**config.mk**
```make
export PLATFORM = asap7
export DESIGN_NAME = lcd_write_arbiter
export DESIGN_NICKNAME = d
export VERILOG_FILES = /design/src/rtl/lcd_write_arbiter.sv
export SDC_FILE = /design/constraint.sdc
export NUM_CORES = 1
export LEC_CHECK = 0
export ABC_AREA = 1
export BUFFER_PORTS_ARGS = -buffer_cell BUFx2_ASAP7_75t_R
export CAP_MARGIN = 30
export CELL_PAD_IN_SITES_DETAIL_PLACEMENT = 0
export CELL_PAD_IN_SITES_GLOBAL_PLACEMENT = 1
export CORE_MARGIN = 1.2
export CORE_UTILIZATION = 47
export CORNER = TC
export CTS_CLUSTER_SIZE = 20
export DETAILED_ROUTE_END_ITERATION = 7
export PLACE_DENSITY = 0.95
export REMOVE_ABC_BUFFERS = 1
export SLEW_MARGIN = 20
export SYNTH_ARGS = -nofsm -noshare
export SYNTH_HDL_FRONTEND = slang
export SYNTH_SLANG_ARGS = --single-unit
```
**constraint.sdc**
```tcl
# times in ps, capacitances in fF
create_clock -name sys_clk -period 560 [get_ports sys_clk]
set_input_delay 112 -clock sys_clk [delete_from_list [all_inputs] [get_ports sys_clk]]
set_output_delay 112 -clock sys_clk [all_outputs]
set_load 5 [all_outputs]
```
**src/rtl/lcd_write_arbiter.sv**
```systemverilog
// Round-robin arbiter sharing one LCD serial-write engine between drawing clients.
// A grant is held for a whole transaction, then a fixed idle gap precedes the next grant.
//
// state    | meaning
// ---------+-------------------------------------------------------------
// ST_IDLE  | no grant; waiting for init_done and a pending request
// ST_GRANT | one client owns the engine; watchdog running
// ST_GAP   | grant dropped; counting GAP_CYCLES before the next grant
module lcd_write_arbiter #(
    parameter int NUM_CLIENTS = 3,
    parameter int GAP_CYCLES  = 4,
    parameter int TIMEOUT     = 65535
) (
    input  logic                     sys_clk,
    input  logic                     sys_rst,
    input  logic                     init_done,
    input  logic [NUM_CLIENTS-1:0]   req_en,
    input  logic [9*NUM_CLIENTS-1:0] req_data,
    input  logic [NUM_CLIENTS-1:0]   req_done,
    output logic [NUM_CLIENTS-1:0]   grant,
    output logic [NUM_CLIENTS-1:0]   client_wr_done,
    output logic [8:0]               lcd_data,
    output logic                     lcd_en_write,
    input  logic                     lcd_wr_done,
    output logic                     busy,
    output logic                     timeout_err,
    input  logic                     err_clr
);

    localparam int IDXW = (NUM_CLIENTS > 1) ? $clog2(NUM_CLIENTS) : 1;
    localparam logic [15:0] WD_LIMIT = 16'(TIMEOUT - 1);
    localparam logic [3:0]  GAP_LAST = 4'(GAP_CYCLES - 1);

    typedef enum logic [1:0] {
        ST_IDLE  = 2'd0,
        ST_GRANT = 2'd1,
        ST_GAP   = 2'd2
    } state_t;

    state_t                 state_q, state_d;
    logic [NUM_CLIENTS-1:0] grant_q, grant_d;
    logic [IDXW-1:0]        gidx_q, gidx_d;
    logic [IDXW-1:0]        last_q, last_d;
    logic [3:0]             gap_q, gap_d;
    logic [15:0]            wd_q, wd_d;
    logic                   err_q, err_d;

    logic                   pick_vld;
    logic [IDXW-1:0]        pick_idx;
    logic [NUM_CLIENTS-1:0] pick_onehot;
    logic                   g_en;
    logic                   g_done;
    logic [8:0]             g_data;
    logic                   in_grant;

    // Scan from the client after the last owner, wrapping around.
    always_comb begin
        int idx;
        idx         = 0;
        pick_vld    = 1'b0;
        pick_idx    = last_q;
        pick_onehot = '0;
        for (int k = 1; k <= NUM_CLIENTS; k++) begin
            idx = (int'(last_q) + k) % NUM_CLIENTS;
            if (!pick_vld && req_en[idx]) begin
                pick_vld = 1'b1;
                pick_idx = IDXW'(idx);
            end
        end
        pick_onehot[pick_idx] = 1'b1;
    end

    always_comb begin
        g_en   = req_en[gidx_q];
        g_done = req_done[gidx_q];
        g_data = req_data[int'(gidx_q)*9 +: 9];
    end

    always_ff @(posedge sys_clk or posedge sys_rst) begin
        if (sys_rst) begin
            state_q <= ST_IDLE;
            grant_q <= '0;
            gidx_q  <= '0;
            last_q  <= IDXW'(NUM_CLIENTS - 1);
            gap_q   <= '0;
            wd_q    <= '0;
            err_q   <= 1'b0;
        end else begin
            state_q <= state_d;
            grant_q <= grant_d;
            gidx_q  <= gidx_d;
            last_q  <= last_d;
            gap_q   <= gap_d;
            wd_q    <= wd_d;
            err_q   <= err_d;
        end
    end

    always_comb begin
        state_d = state_q;
        grant_d = grant_q;
        gidx_d  = gidx_q;
        last_d  = last_q;
        gap_d   = gap_q;
        wd_d    = '0;
        err_d   = err_clr ? 1'b0 : err_q;

        case (state_q)
            ST_IDLE: begin
                if (init_done && pick_vld) begin
                    state_d = ST_GRANT;
                    grant_d = pick_onehot;
                    gidx_d  = pick_idx;
                end
            end

            ST_GRANT: begin
                if (g_done || !g_en || (wd_q >= WD_LIMIT)) begin
                    state_d = ST_GAP;
                    grant_d = '0;
                    last_d  = gidx_q;
                    gap_d   = '0;
                    if (!g_done && g_en) begin
                        err_d = 1'b1;
                    end
                end else if (lcd_wr_done) begin
                    wd_d = '0;
                end else if (wd_q != 16'hFFFF) begin
                    wd_d = wd_q + 16'd1;
                end else begin
                    wd_d = wd_q;
                end
            end

            ST_GAP: begin
                // The last gap cycle arbitrates directly, so a pending request
                // sees exactly GAP_CYCLES grant-free cycles.
                if (gap_q >= GAP_LAST) begin
                    gap_d = '0;
                    if (init_done && pick_vld) begin
                        state_d = ST_GRANT;
                        grant_d = pick_onehot;
                        gidx_d  = pick_idx;
                    end else begin
                        state_d = ST_IDLE;
                    end
                end else begin
                    gap_d = gap_q + 4'd1;
                end
            end

            default: begin
                state_d = ST_IDLE;
                grant_d = '0;
            end
        endcase
    end

    assign in_grant       = (state_q == ST_GRANT) && !sys_rst;
    assign grant          = grant_q;
    assign busy           = (state_q != ST_IDLE);
    assign timeout_err    = err_q;
    assign lcd_en_write   = in_grant && g_en;
    assign lcd_data       = in_grant ? g_data : 9'd0;
    assign client_wr_done = (in_grant && lcd_wr_done) ? grant_q : '0;

endmodule

```
==> impl_metrics.toml, run 1 <==
[synthesis]
yosysWarnings = 1
synthArstFlopShare = 1.00
synthFlopType = "DFFASRHQNx1"
synth-seq-cells = 28
synth_area_um2 = 32.7
avgSynthCellArea_um2 = 0.132
yosysUniqueCellTypes = 31
ys_seq_area_frac = 0.325
syn_inst = 247

[clocking]
cts_made_buffers = 3
cts_resized = 0
insertion_delay_ps = 53
htree_levels = 1
cts.sinks = 28
cts_tree = "done"
clock_path_buffers = 2
hold_buffers = 0
clkSlewWorstSetupHoldPaths_ps = 47
root_buffer = "BUFx2"
post-cts-setup-buffer-count = 0

[finish]
fin_nets = 362
final_cell_mix = "58 x BUFx2, 30 x INVx1, 28 x DFFASRHQNx1, 28 x TIEHIx1, 25 x AND2x2"
design_area_um2 = 38.6
n_antenna_cell = 0
n_fill_cell = 381
drive_gt1_frac = 0.337
final_common_cell = "BUFx2"
syn2layout_area_growth_pct = 18.1

[place]
placed_area_um2 = 38.3
preCtsSetupSlack_ps = 174
gp_congestion = 0.519
hpwl_um = 506
port_buffers = 55

[worst_setup_path]
cp.required_ps = 448
critPathLaunchType = "flip-flop"
worstPathMaxFanout = 16
worst_ep_arrival_time_ps = 342
r2r_cells = 8
worst-setup-path-type = "reg -> out"
worstSetupEndpointType = "primary output"

[timing]
worst_pin_slew_ps = 128
finalHoldViolations = 0
rsz0062_at_grt = "false"
fin_skew_ps = 5.34
fin_crit_sh = 0.811
setup_slack_ps = 106
period_needed_ps = 454
setup_viol = 0
fmaxAchievable_ghz = 2.20
drv_slew = 0
slew_headroom = 0.598
setup-tns-final_ps = 0

[detailed_routing]
drtAntennaViolNets = 0
vias = 2339
drt_pass1_iterations = 2
drc = 0
wire_per_inst_um = 1.58
vias_per_cell = 6.11
dr.first_iter.drc_count = 37
totalWireLength_um = 606

[power]
finalPower_uw = 280
power.leakage_nw = 25.8
power.density_mw_per_mm2 = 7260
ir_worst_vdd_mv = 1.81

[worst_hold_path]
hp-class = "reg -> reg"
hold_depth = 1

[floorplanning]
dieHeight_um = 10.7
start_util = 0.489
design.core.area_um2 = 66.9
die_area_um2 = 115
num_rows = 30
ioPinCount = 56
die_w_um = 10.7

[global_route]
overflow = 0
grt_usage = 0.0664
grt_pass1_wl_um = 995
grt_max_degree = 29
first_global_vias = 2405

[status]
run_status = "completed"

[flow_run]
drv_cap = 0
-- flip-flops by register name, summed over array words and instances, names as in the netlist --
register	cells
wd_q	16
grant	3
gap_q	2
gidx_q	2
last_q	2
state_q	2
timeout_err	1
-- cell usage after synthesis (2+ instances only) --
cell / instances / area share
NAND2x1: 22 / 0.059
NAND3x1: 6 / 0.029
OR4x1: 3 / 0.0094
XOR2x2: 5 / 0.025
NAND2x2: 3 / 0.013
INVx1: 30 / 0.040
AOI21x1: 13 / 0.046
NOR3x1: 6 / 0.029
AND3x1: 9 / 0.024
BUFx2: 6 / 0.013
BUFx12f: 2 / 0.016
OA21x2: 2 / 0.0062
AND2x2: 25 / 0.067
BUFx6f: 3 / 0.013
NOR2x2: 8 / 0.036
OAI21x1: 13 / 0.046
NOR2x1: 18 / 0.048
AO21x1: 18 / 0.048
AO22x1: 9 / 0.036
AND5x1: 4 / 0.014
OAI22x1: 3 / 0.013
OR3x1: 2 / 0.0053
DFFASRHQNx1: 28 / 0.32
INVx4: 2 / 0.0053
-- worst max-delay path: stages, from the launching register on --
cell	delay (ps)
DFFASRHQNx1	118
INVx4	37
NOR2x2	28
NAND2x1	23
OAI21x1	24
AND2x2	27
BUFx2	27
-- power by group --
group	switching, mW	leakage [nW]	internal [mW]	total [mW]
combinational	0.109	21.3	0.0688	0.177
clock	0.0178	0.281	0.00638	0.0242
sequential	0.0238	4.19	0.0548	0.0786
-- per-stage QoR --
| step | hold slack, ps | utilization | cells |
|---|---|---|---|
| floorplan | 55.7 | - | 263 |
| global placement | 58.3 | 0.573 | 379 |
| detailed placement | 58.4 | 0.573 | 379 |
| CTS | 56.3 | 0.577 | 383 |
| global route | 54.5 | 0.577 | 383 |
| finish | 56.0 | 0.577 | 383 |
-- final timing paths --
kind | slack (ps) | start | to
hold reg to reg | 56 | timeout_err | timeout_err
setup / recovery | 106 | gidx_q[0] | lcd_en_write
hold / removal | 56 | timeout_err | timeout_err
setup reg to reg | 188 | gidx_q[0] | wd_q[10]
min in group asynchronous | 86 | sys_rst | gap_q[1]
max in group asynchronous | 424 | sys_rst | last_q[1]
-- cells by family (layout without fill, tap and decap cells) --
| group | Yosys count | in the layout | synth area share |
|---|---|---|---|
| AND/OR/NAND/NOR | 109 | 109 | 0.350 |
| AO/OA/AOI/OAI | 59 | 59 | 0.201 |
| buffers and inverters | 45 | 94 | 0.0985 |
| XOR/XNOR | 5 | 5 | 0.0245 |
| other | 1 | 28 | 0.00134 |
| flip-flops | 28 | 28 | 0.325 |
-- routing by layer --
metal / GRT usage / wire length [um] / up-vias
M1: - / - / 934
M2: 0.130 / 194 / 1228
M3: 0.145 / 308 / 126
M4: 0.0171 / 48 / 51
M5: 0.0300 / 55 / 0
M6: 0 / 0 / 0
M7: 0 / 0 / -
-- layout make-up --
class,count,area (um2),share of cell area
repair buffers,56,4.10,0.106
multi-input cells,173,18.8,0.487
clock inverters,1,0.0729,0.00189
tie cells,28,1.22,0.0317
well taps,60,1.75,0.0453
flip-flops and latches,28,10.6,0.275
inverters,34,1.82,0.0472
clock buffers,3,0.219,0.00566
(Power assumes the default switching activity.)
==> run 2: changes to the inputs <==
ABC_AREA = 0   (was 1)
CORE_UTILIZATION = 38   (was 47)
PLACE_DENSITY = 0.86   (was 0.95)
clock period = 400 ps   (was 560 ps; I/O delays follow)
==> run 2 against run 1 <==
Worst hold slack got worse by 27 ps. Clock skew rose by 0.075 ps. Clock power rose by 26%. Via count fell by 12%. Final cell count fell by 13%. Design area fell by 13%. Critical path depth did not move. Die area rose by 1.3%. Sequential cell count did not move. Total power rose by 18%. Sequential share of layout area rose by 4.1 points. Largest power group unchanged. Highest routed layer unchanged.
==> impl_metrics.toml, run 2 <==
[finish]
regMostFlops = "wd_q"
final_common_cell = "BUFx2"
largest_reg_flops = 16
n_antenna_cell = 0
drive_gt1_frac = 0.405
fin_cells = 334
fin_nets = 314
syn2layout_area_growth_pct = 25.2
final_cell_mix = "58 x BUFx2, 28 x DFFASRHQNx1, 28 x TIEHIx1, 27 x AND2x2"
fin_util = 0.500

[place]
port_buffers = 55
preCtsSetupSlack_ps = 60.1
numPlacedInstances = 329
gp_congestion = 0.539
hpwl_um = 453

[synthesis]
synth_comb_area_leader = "simple AND/OR/NAND/NOR gates"
ys_seq_area_frac = 0.395
synth.most_common_cell = "DFFASRHQNx1"
synth_adder_area_share = 0.00488
synth-simple-area-share = 0.329
synth_area_um2 = 26.9
yosys.area.top_type = "DFFASRHQNx1"
synth-seq-cells = 28
synth-xor-area-share = 0.0239
yosysUniqueCellTypes = 33
synth_top_area_frac = 0.395
synthArstFlopShare = 1.00
synthTopCellsByCount = "28 x DFFASRHQNx1, 27 x AND2x2, 20 x AND3x1, 19 x NAND2x1, 14 x OR3x1"
synth_compound_area_frac = 0.195
synthFlopType = "DFFASRHQNx1"
avgSynthCellArea_um2 = 0.139
yosysWarnings = 1
synthTopCellsByArea = "DFFASRHQNx1 39%, AND2x2 8.8%, AND3x1 6.5%"
syn_inst = 194

[worst_hold_path]
hp-class = "in -> reg"
hold_start = "err_clr"
holdPathEnd = "timeout_err"
hold_depth = 2

[timing]
fin_skew_ps = 5.42
fmaxAchievable_ghz = 2.62
fin_crit_sh = 0.953
finalHoldViolations = 0
worst_pin_slew_ps = 88.1
rsz0062_at_grt = "false"
setup_viol = 0
drv_slew = 0
period_needed_ps = 381
setup-tns-final_ps = 0
slew_headroom = 0.725
setup_slack_ps = 18.9

[floorplanning]
start_util = 0.399
design.core.area_um2 = 67.4
num_rows = 30
die_area_um2 = 117
ioPinCount = 56
dieHeight_um = 10.8
die_w_um = 10.8

[worst_setup_path]
path_common_cell = "AND2x2"
cp.required_ps = 320
worst_ep_arrival_time_ps = 301
path_cells = "BUFx3, AND2x2, AO21x1, AO22x1, AND2x2, BUFx2"
crit_buf_inv = 2
worstPathMaxFanout = 8
critPathLaunchType = "flip-flop"
reg2reg_from = "wd_q[4]"
r2r_slack_ps = 80
worstSetupEndpointType = "primary output"
critPathTopFamily = "flip-flops"
critPathMaxStageDelay_ps = 69
r2r_cells = 5
cp_num_cells = 6
cp_slowest_cell = "DFFASRHQNx1"
r2r-end = "wd_q[13]"
worst-setup-path-type = "reg -> out"

[detailed_routing]
drc = 0
dr_wl_m4_um = 42
totalWireLength_um = 565
drtAntennaViolNets = 0
m2_length_um = 198
vias_per_cell = 6.16
dr.first_iter.drc_count = 60
vias = 2056
drt_pass1_iterations = 4
wire_per_inst_um = 1.69
m3_length_um = 259

[global_route]
overflow = 0
grt_pass1_wl_um = 927
grt_max_degree = 29
grt_usage = 0.0623
first_global_vias = 2048

[status]
run_status = "completed"

[clocking]
hold_buffers = 0
insertion_delay_ps = 51
cts_tree = "done"
clkSlewWorstSetupHoldPaths_ps = 43
cts.sinks = 28
clock_path_buffers = 2
cts_made_buffers = 3
root_buffer = "BUFx2"
htree_levels = 1

[power]
p_clk_frac = 0.092
power.switching_uw = 152
swShare = 0.457
p_int_uw = 180
seqPwrFrac = 0.301
power.leakage_nw = 23.2
power_frac_comb = 0.607
ir_worst_vdd_mv = 2.28
power.density_mw_per_mm2 = 9860

[flow_run]
drv_cap = 0
## run 2: changes by cell type after synthesis, sizes merged, moves of 3 or more
cell and change:
OR3 +11, NAND2 -6, AND3 +11, AND5 -4, INV -23, AOI21 -12
AO21 -6, NOR3 -6, AND2 +3, OAI21 -6, NOR2 -24, NAND3 -4
## run 2: cells by family (layout without fill, tap and decap cells)
family                   after synthesis  in the layout
other                                  1             28
buffers and inverters                 21             74
AO/OA/AOI/OAI                         43             43
flip-flops                            28             28
XOR/XNOR                               4              4
AND/OR/NAND/NOR                       96             96
adder cells (fa/ha/maj)                1              1
## run 2: routing by layer
layer  GRT usage  up-vias  share of wire
M1             -      814              -
M2         0.131     1079           0.35
M3         0.117      115           0.46
M4        0.0145       48          0.074
M5        0.0445        0           0.11
M6             0        0              0
M7             0        -              0
## run 2: final cells by class
cell class | count | area, um2
multi-input cells | 144 | 14.9
inverters | 11 | 0.510
flip-flops and latches | 28 | 10.6
clock buffers | 3 | 0.219
tie cells | 28 | 1.22
well taps | 60 | 1.75
fillers | 366 | 33.7
repair buffers | 60 | 4.45
## run 2: stage by stage
step | hold WS (ps) | instance area [um2] | total power [mW]
finish | 29.0 | 33.7 | 0.332
global route | 26.2 | 33.7 | 0.348
CTS | 27.3 | 33.7 | 0.334
detailed placement | 57.6 | 33.2 | 0.300
global placement | 57.0 | 33.2 | 0.298
floorplan | 54.7 | 27.2 | 0.260
## run 2: what timing repair did
| item | in CTS | in global routing |
|---|---|---|
| setup endpoints to repair | 1 | 0 |
| resized for setup | 2 | 0 |
| setup buffers | 2 | 0 |
## run 2: worst max-delay path by stage
stage	from	slack (ps)	end
after floorplan	sys_rst	34	client_wr_done[0]
after global placement	gidx_q[1]	62	lcd_en_write
after detailed placement	gidx_q[1]	60	lcd_en_write
after CTS	state_q[0]	17	client_wr_done[1]
after global routing	state_q[0]	5	client_wr_done[1]
final	gidx_q[1]	19	lcd_en_write
## run 2: power by group through the flow
stage	clock [mW]	sequential [mW]	combinational (mW)
2_1_floorplan	0	0.106	0.154
3_3_place_gp	0	0.104	0.195
3_5_place_dp	0	0.104	0.196
4_1_cts	0.0314	0.100	0.203
5_1_grt	0.0336	0.102	0.213
6_report	0.0305	0.0998	0.202
==> run 3: changes to the inputs <==
CORE_UTILIZATION = 39   (was 38)
CTS_BUF_LIST = BUFx2_ASAP7_75t_R BUFx4_ASAP7_75t_R BUFx8_ASAP7_75t_R   (was not set)
PLACE_DENSITY = 0.88   (was 0.86)
==> run 3 against run 2 <==
Worst hold slack worse by 1.5 ps. First-iteration DRC count is 12% lower. Clock-buffer cell count is 1 higher. Critical path depth is 2 lower. Sequential share of layout area is 0.14 points lower. Via count is 3.9% higher. Non-clock buffer count stayed put. Combinational power hardly changed. Clock power is 30% higher. Final cell count is 0.30% higher. Routed wire length is 0.18% lower. Worst setup slack worse by 0.69 ps. Largest cell class unchanged.
==> impl_metrics.toml, run 3 (synthesized netlist as in run 2, its figures left out) <==
[status]
run_status = "completed"

[floorplanning]
dieHeight_um = 10.7
die_w_um = 10.7
die_area_um2 = 115
start_util = 0.404
design.core.area_um2 = 66.5
num_rows = 30
ioPinCount = 56

[detailed_routing]
drtAntennaViolNets = 0
vias_per_cell = 6.38
dr.first_iter.drc_count = 53
totalWireLength_um = 564
vias = 2136
drt_pass1_iterations = 3
wire_per_inst_um = 1.68
drc = 0

[worst_setup_path]
critPathTopFamily = "flip-flops"
r2r_slack_ps = 76
path_cells = "AND2x2, AO22x1, AND2x2, BUFx2"
r2r-end = "wd_q[2]"
worstPathMaxFanout = 12
critPathMaxStageDelay_ps = 86
reg2reg_from = "gidx_q[1]"
worst_ep_arrival_time_ps = 302
path_common_cell = "AND2x2"
crit_buf_inv = 1
critPathLaunchType = "flip-flop"
cp.required_ps = 320
worstSetupEndpointType = "primary output"
r2r_cells = 6
cp_slowest_cell = "DFFASRHQNx1"
worst-setup-path-type = "reg -> out"

[timing]
setup_viol = 0
fmaxAchievable_ghz = 2.62
slew_headroom = 0.699
setup-tns-final_ps = 0
worst_pin_slew_ps = 96.3
fin_crit_sh = 0.954
rsz0062_at_grt = "false"
setup_slack_ps = 18.2
fin_skew_ps = 6.72
period_needed_ps = 382
finalHoldViolations = 0
drv_slew = 0

[power]
power.switching_uw = 153
power_frac_comb = 0.595
ir_worst_vdd_mv = 2.26
power.density_mw_per_mm2 = 10100
power.leakage_nw = 23.4
p_int_uw = 188
seqPwrFrac = 0.288
p_clk_frac = 0.117
swShare = 0.448
finalPower_uw = 341

[worst_hold_path]
holdPathEnd = "timeout_err"
hold_start = "err_clr"
hold_depth = 2
hp-class = "in -> reg"

[clocking]
cts_tree = "done"
post-cts-setup-buffer-count = 0
cts_resized = 0
clock_path_buffers = 2
clkSlewWorstSetupHoldPaths_ps = 46
cts.sinks = 28
root_buffer = "BUFx2"
hold_buffers = 0
insertion_delay_ps = 52
cts_made_buffers = 3
htree_levels = 1

[place]
placed_area_um2 = 33.4
gp_congestion = 0.542
hpwl_um = 444
preCtsSetupSlack_ps = 69.0
port_buffers = 55

[global_route]
grt_pass1_wl_um = 927
grt_usage = 0.0625
overflow = 0
grt_max_degree = 29
first_global_vias = 2073

[flow_run]
drv_cap = 0

[finish]
design_area_um2 = 33.8
final_common_cell = "BUFx2"
final_cell_mix = "58 x BUFx2, 28 x DFFASRHQNx1, 28 x TIEHIx1, 27 x AND2x2, 20 x AND3x1"
largest_reg_flops = 16
n_antenna_cell = 0
fin_nets = 314
drive_gt1_frac = 0.400
regMostFlops = "wd_q"
syn2layout_area_growth_pct = 25.7
-- run 3: changes by cell type in the layout (fill, tap and decap cells not counted), sizes merged --
| cell | previous run | this run |
|---|---|---|
| BUF | 63 | 64 |
-- run 3: worst max-delay path by stage --
stage,start,endpoint,slack [ps],cells after the start
finish,gidx_q[1],lcd_en_write,18,4
global route,gidx_q[1],lcd_en_write,5,4
CTS,gidx_q[1],lcd_en_write,17,4
detailed placement,req_en[0],lcd_en_write,69,6
global placement,req_en[0],lcd_en_write,70,6
floorplan,sys_rst,client_wr_done[0],34,3
-- run 3: worst reg2reg max path, stage delays in order, from the launching register on --
cell and delay [ps]:
DFFASRHQNx1 86, BUFx3 36, AND2x2 23, AO21x1 27, AOI221x1 35, AND4x2 68, AND3x1 37
-- run 3: metrics by stage --
stage,cells,hold WS [ps],util
finish,335,27.5,0.508
global route,335,25.8,0.508
CTS,335,27.3,0.508
detailed placement,331,57.7,0.502
global placement,331,57.0,0.502
floorplan,211,54.7,-
-- run 3: routing by layer --
layer,vias to the layer above,track usage,wire [um]
M1,815,-,-
M3,113,0.120,267
M4,50,0.0179,39
M2,1158,0.129,197
M5,0,0.0402,60
M7,-,0,0
M6,0,0,0
-- run 3: final cells by class --
cell class	count	area (um2)
multi-input combinational	144	14.9
tie	28	1.22
fill	377	32.7
clock buffer	4	0.394
sequential	28	10.6
timing repair buffer	60	4.45
tap	60	1.75
inverter	11	0.496
-- run 3: power by group through the flow --
| stage | Sequential, mW | Clock (mW) | Combinational (mW) |
|---|---|---|---|
| 6_report | 0.0983 | 0.0398 | 0.203 |
| 5_1_grt | 0.0998 | 0.0428 | 0.214 |
| 2_1_floorplan | 0.106 | 0 | 0.154 |
| 3_3_place_gp | 0.101 | 0 | 0.202 |
| 4_1_cts | 0.0985 | 0.0406 | 0.204 |
| 3_5_place_dp | 0.101 | 0 | 0.203 |
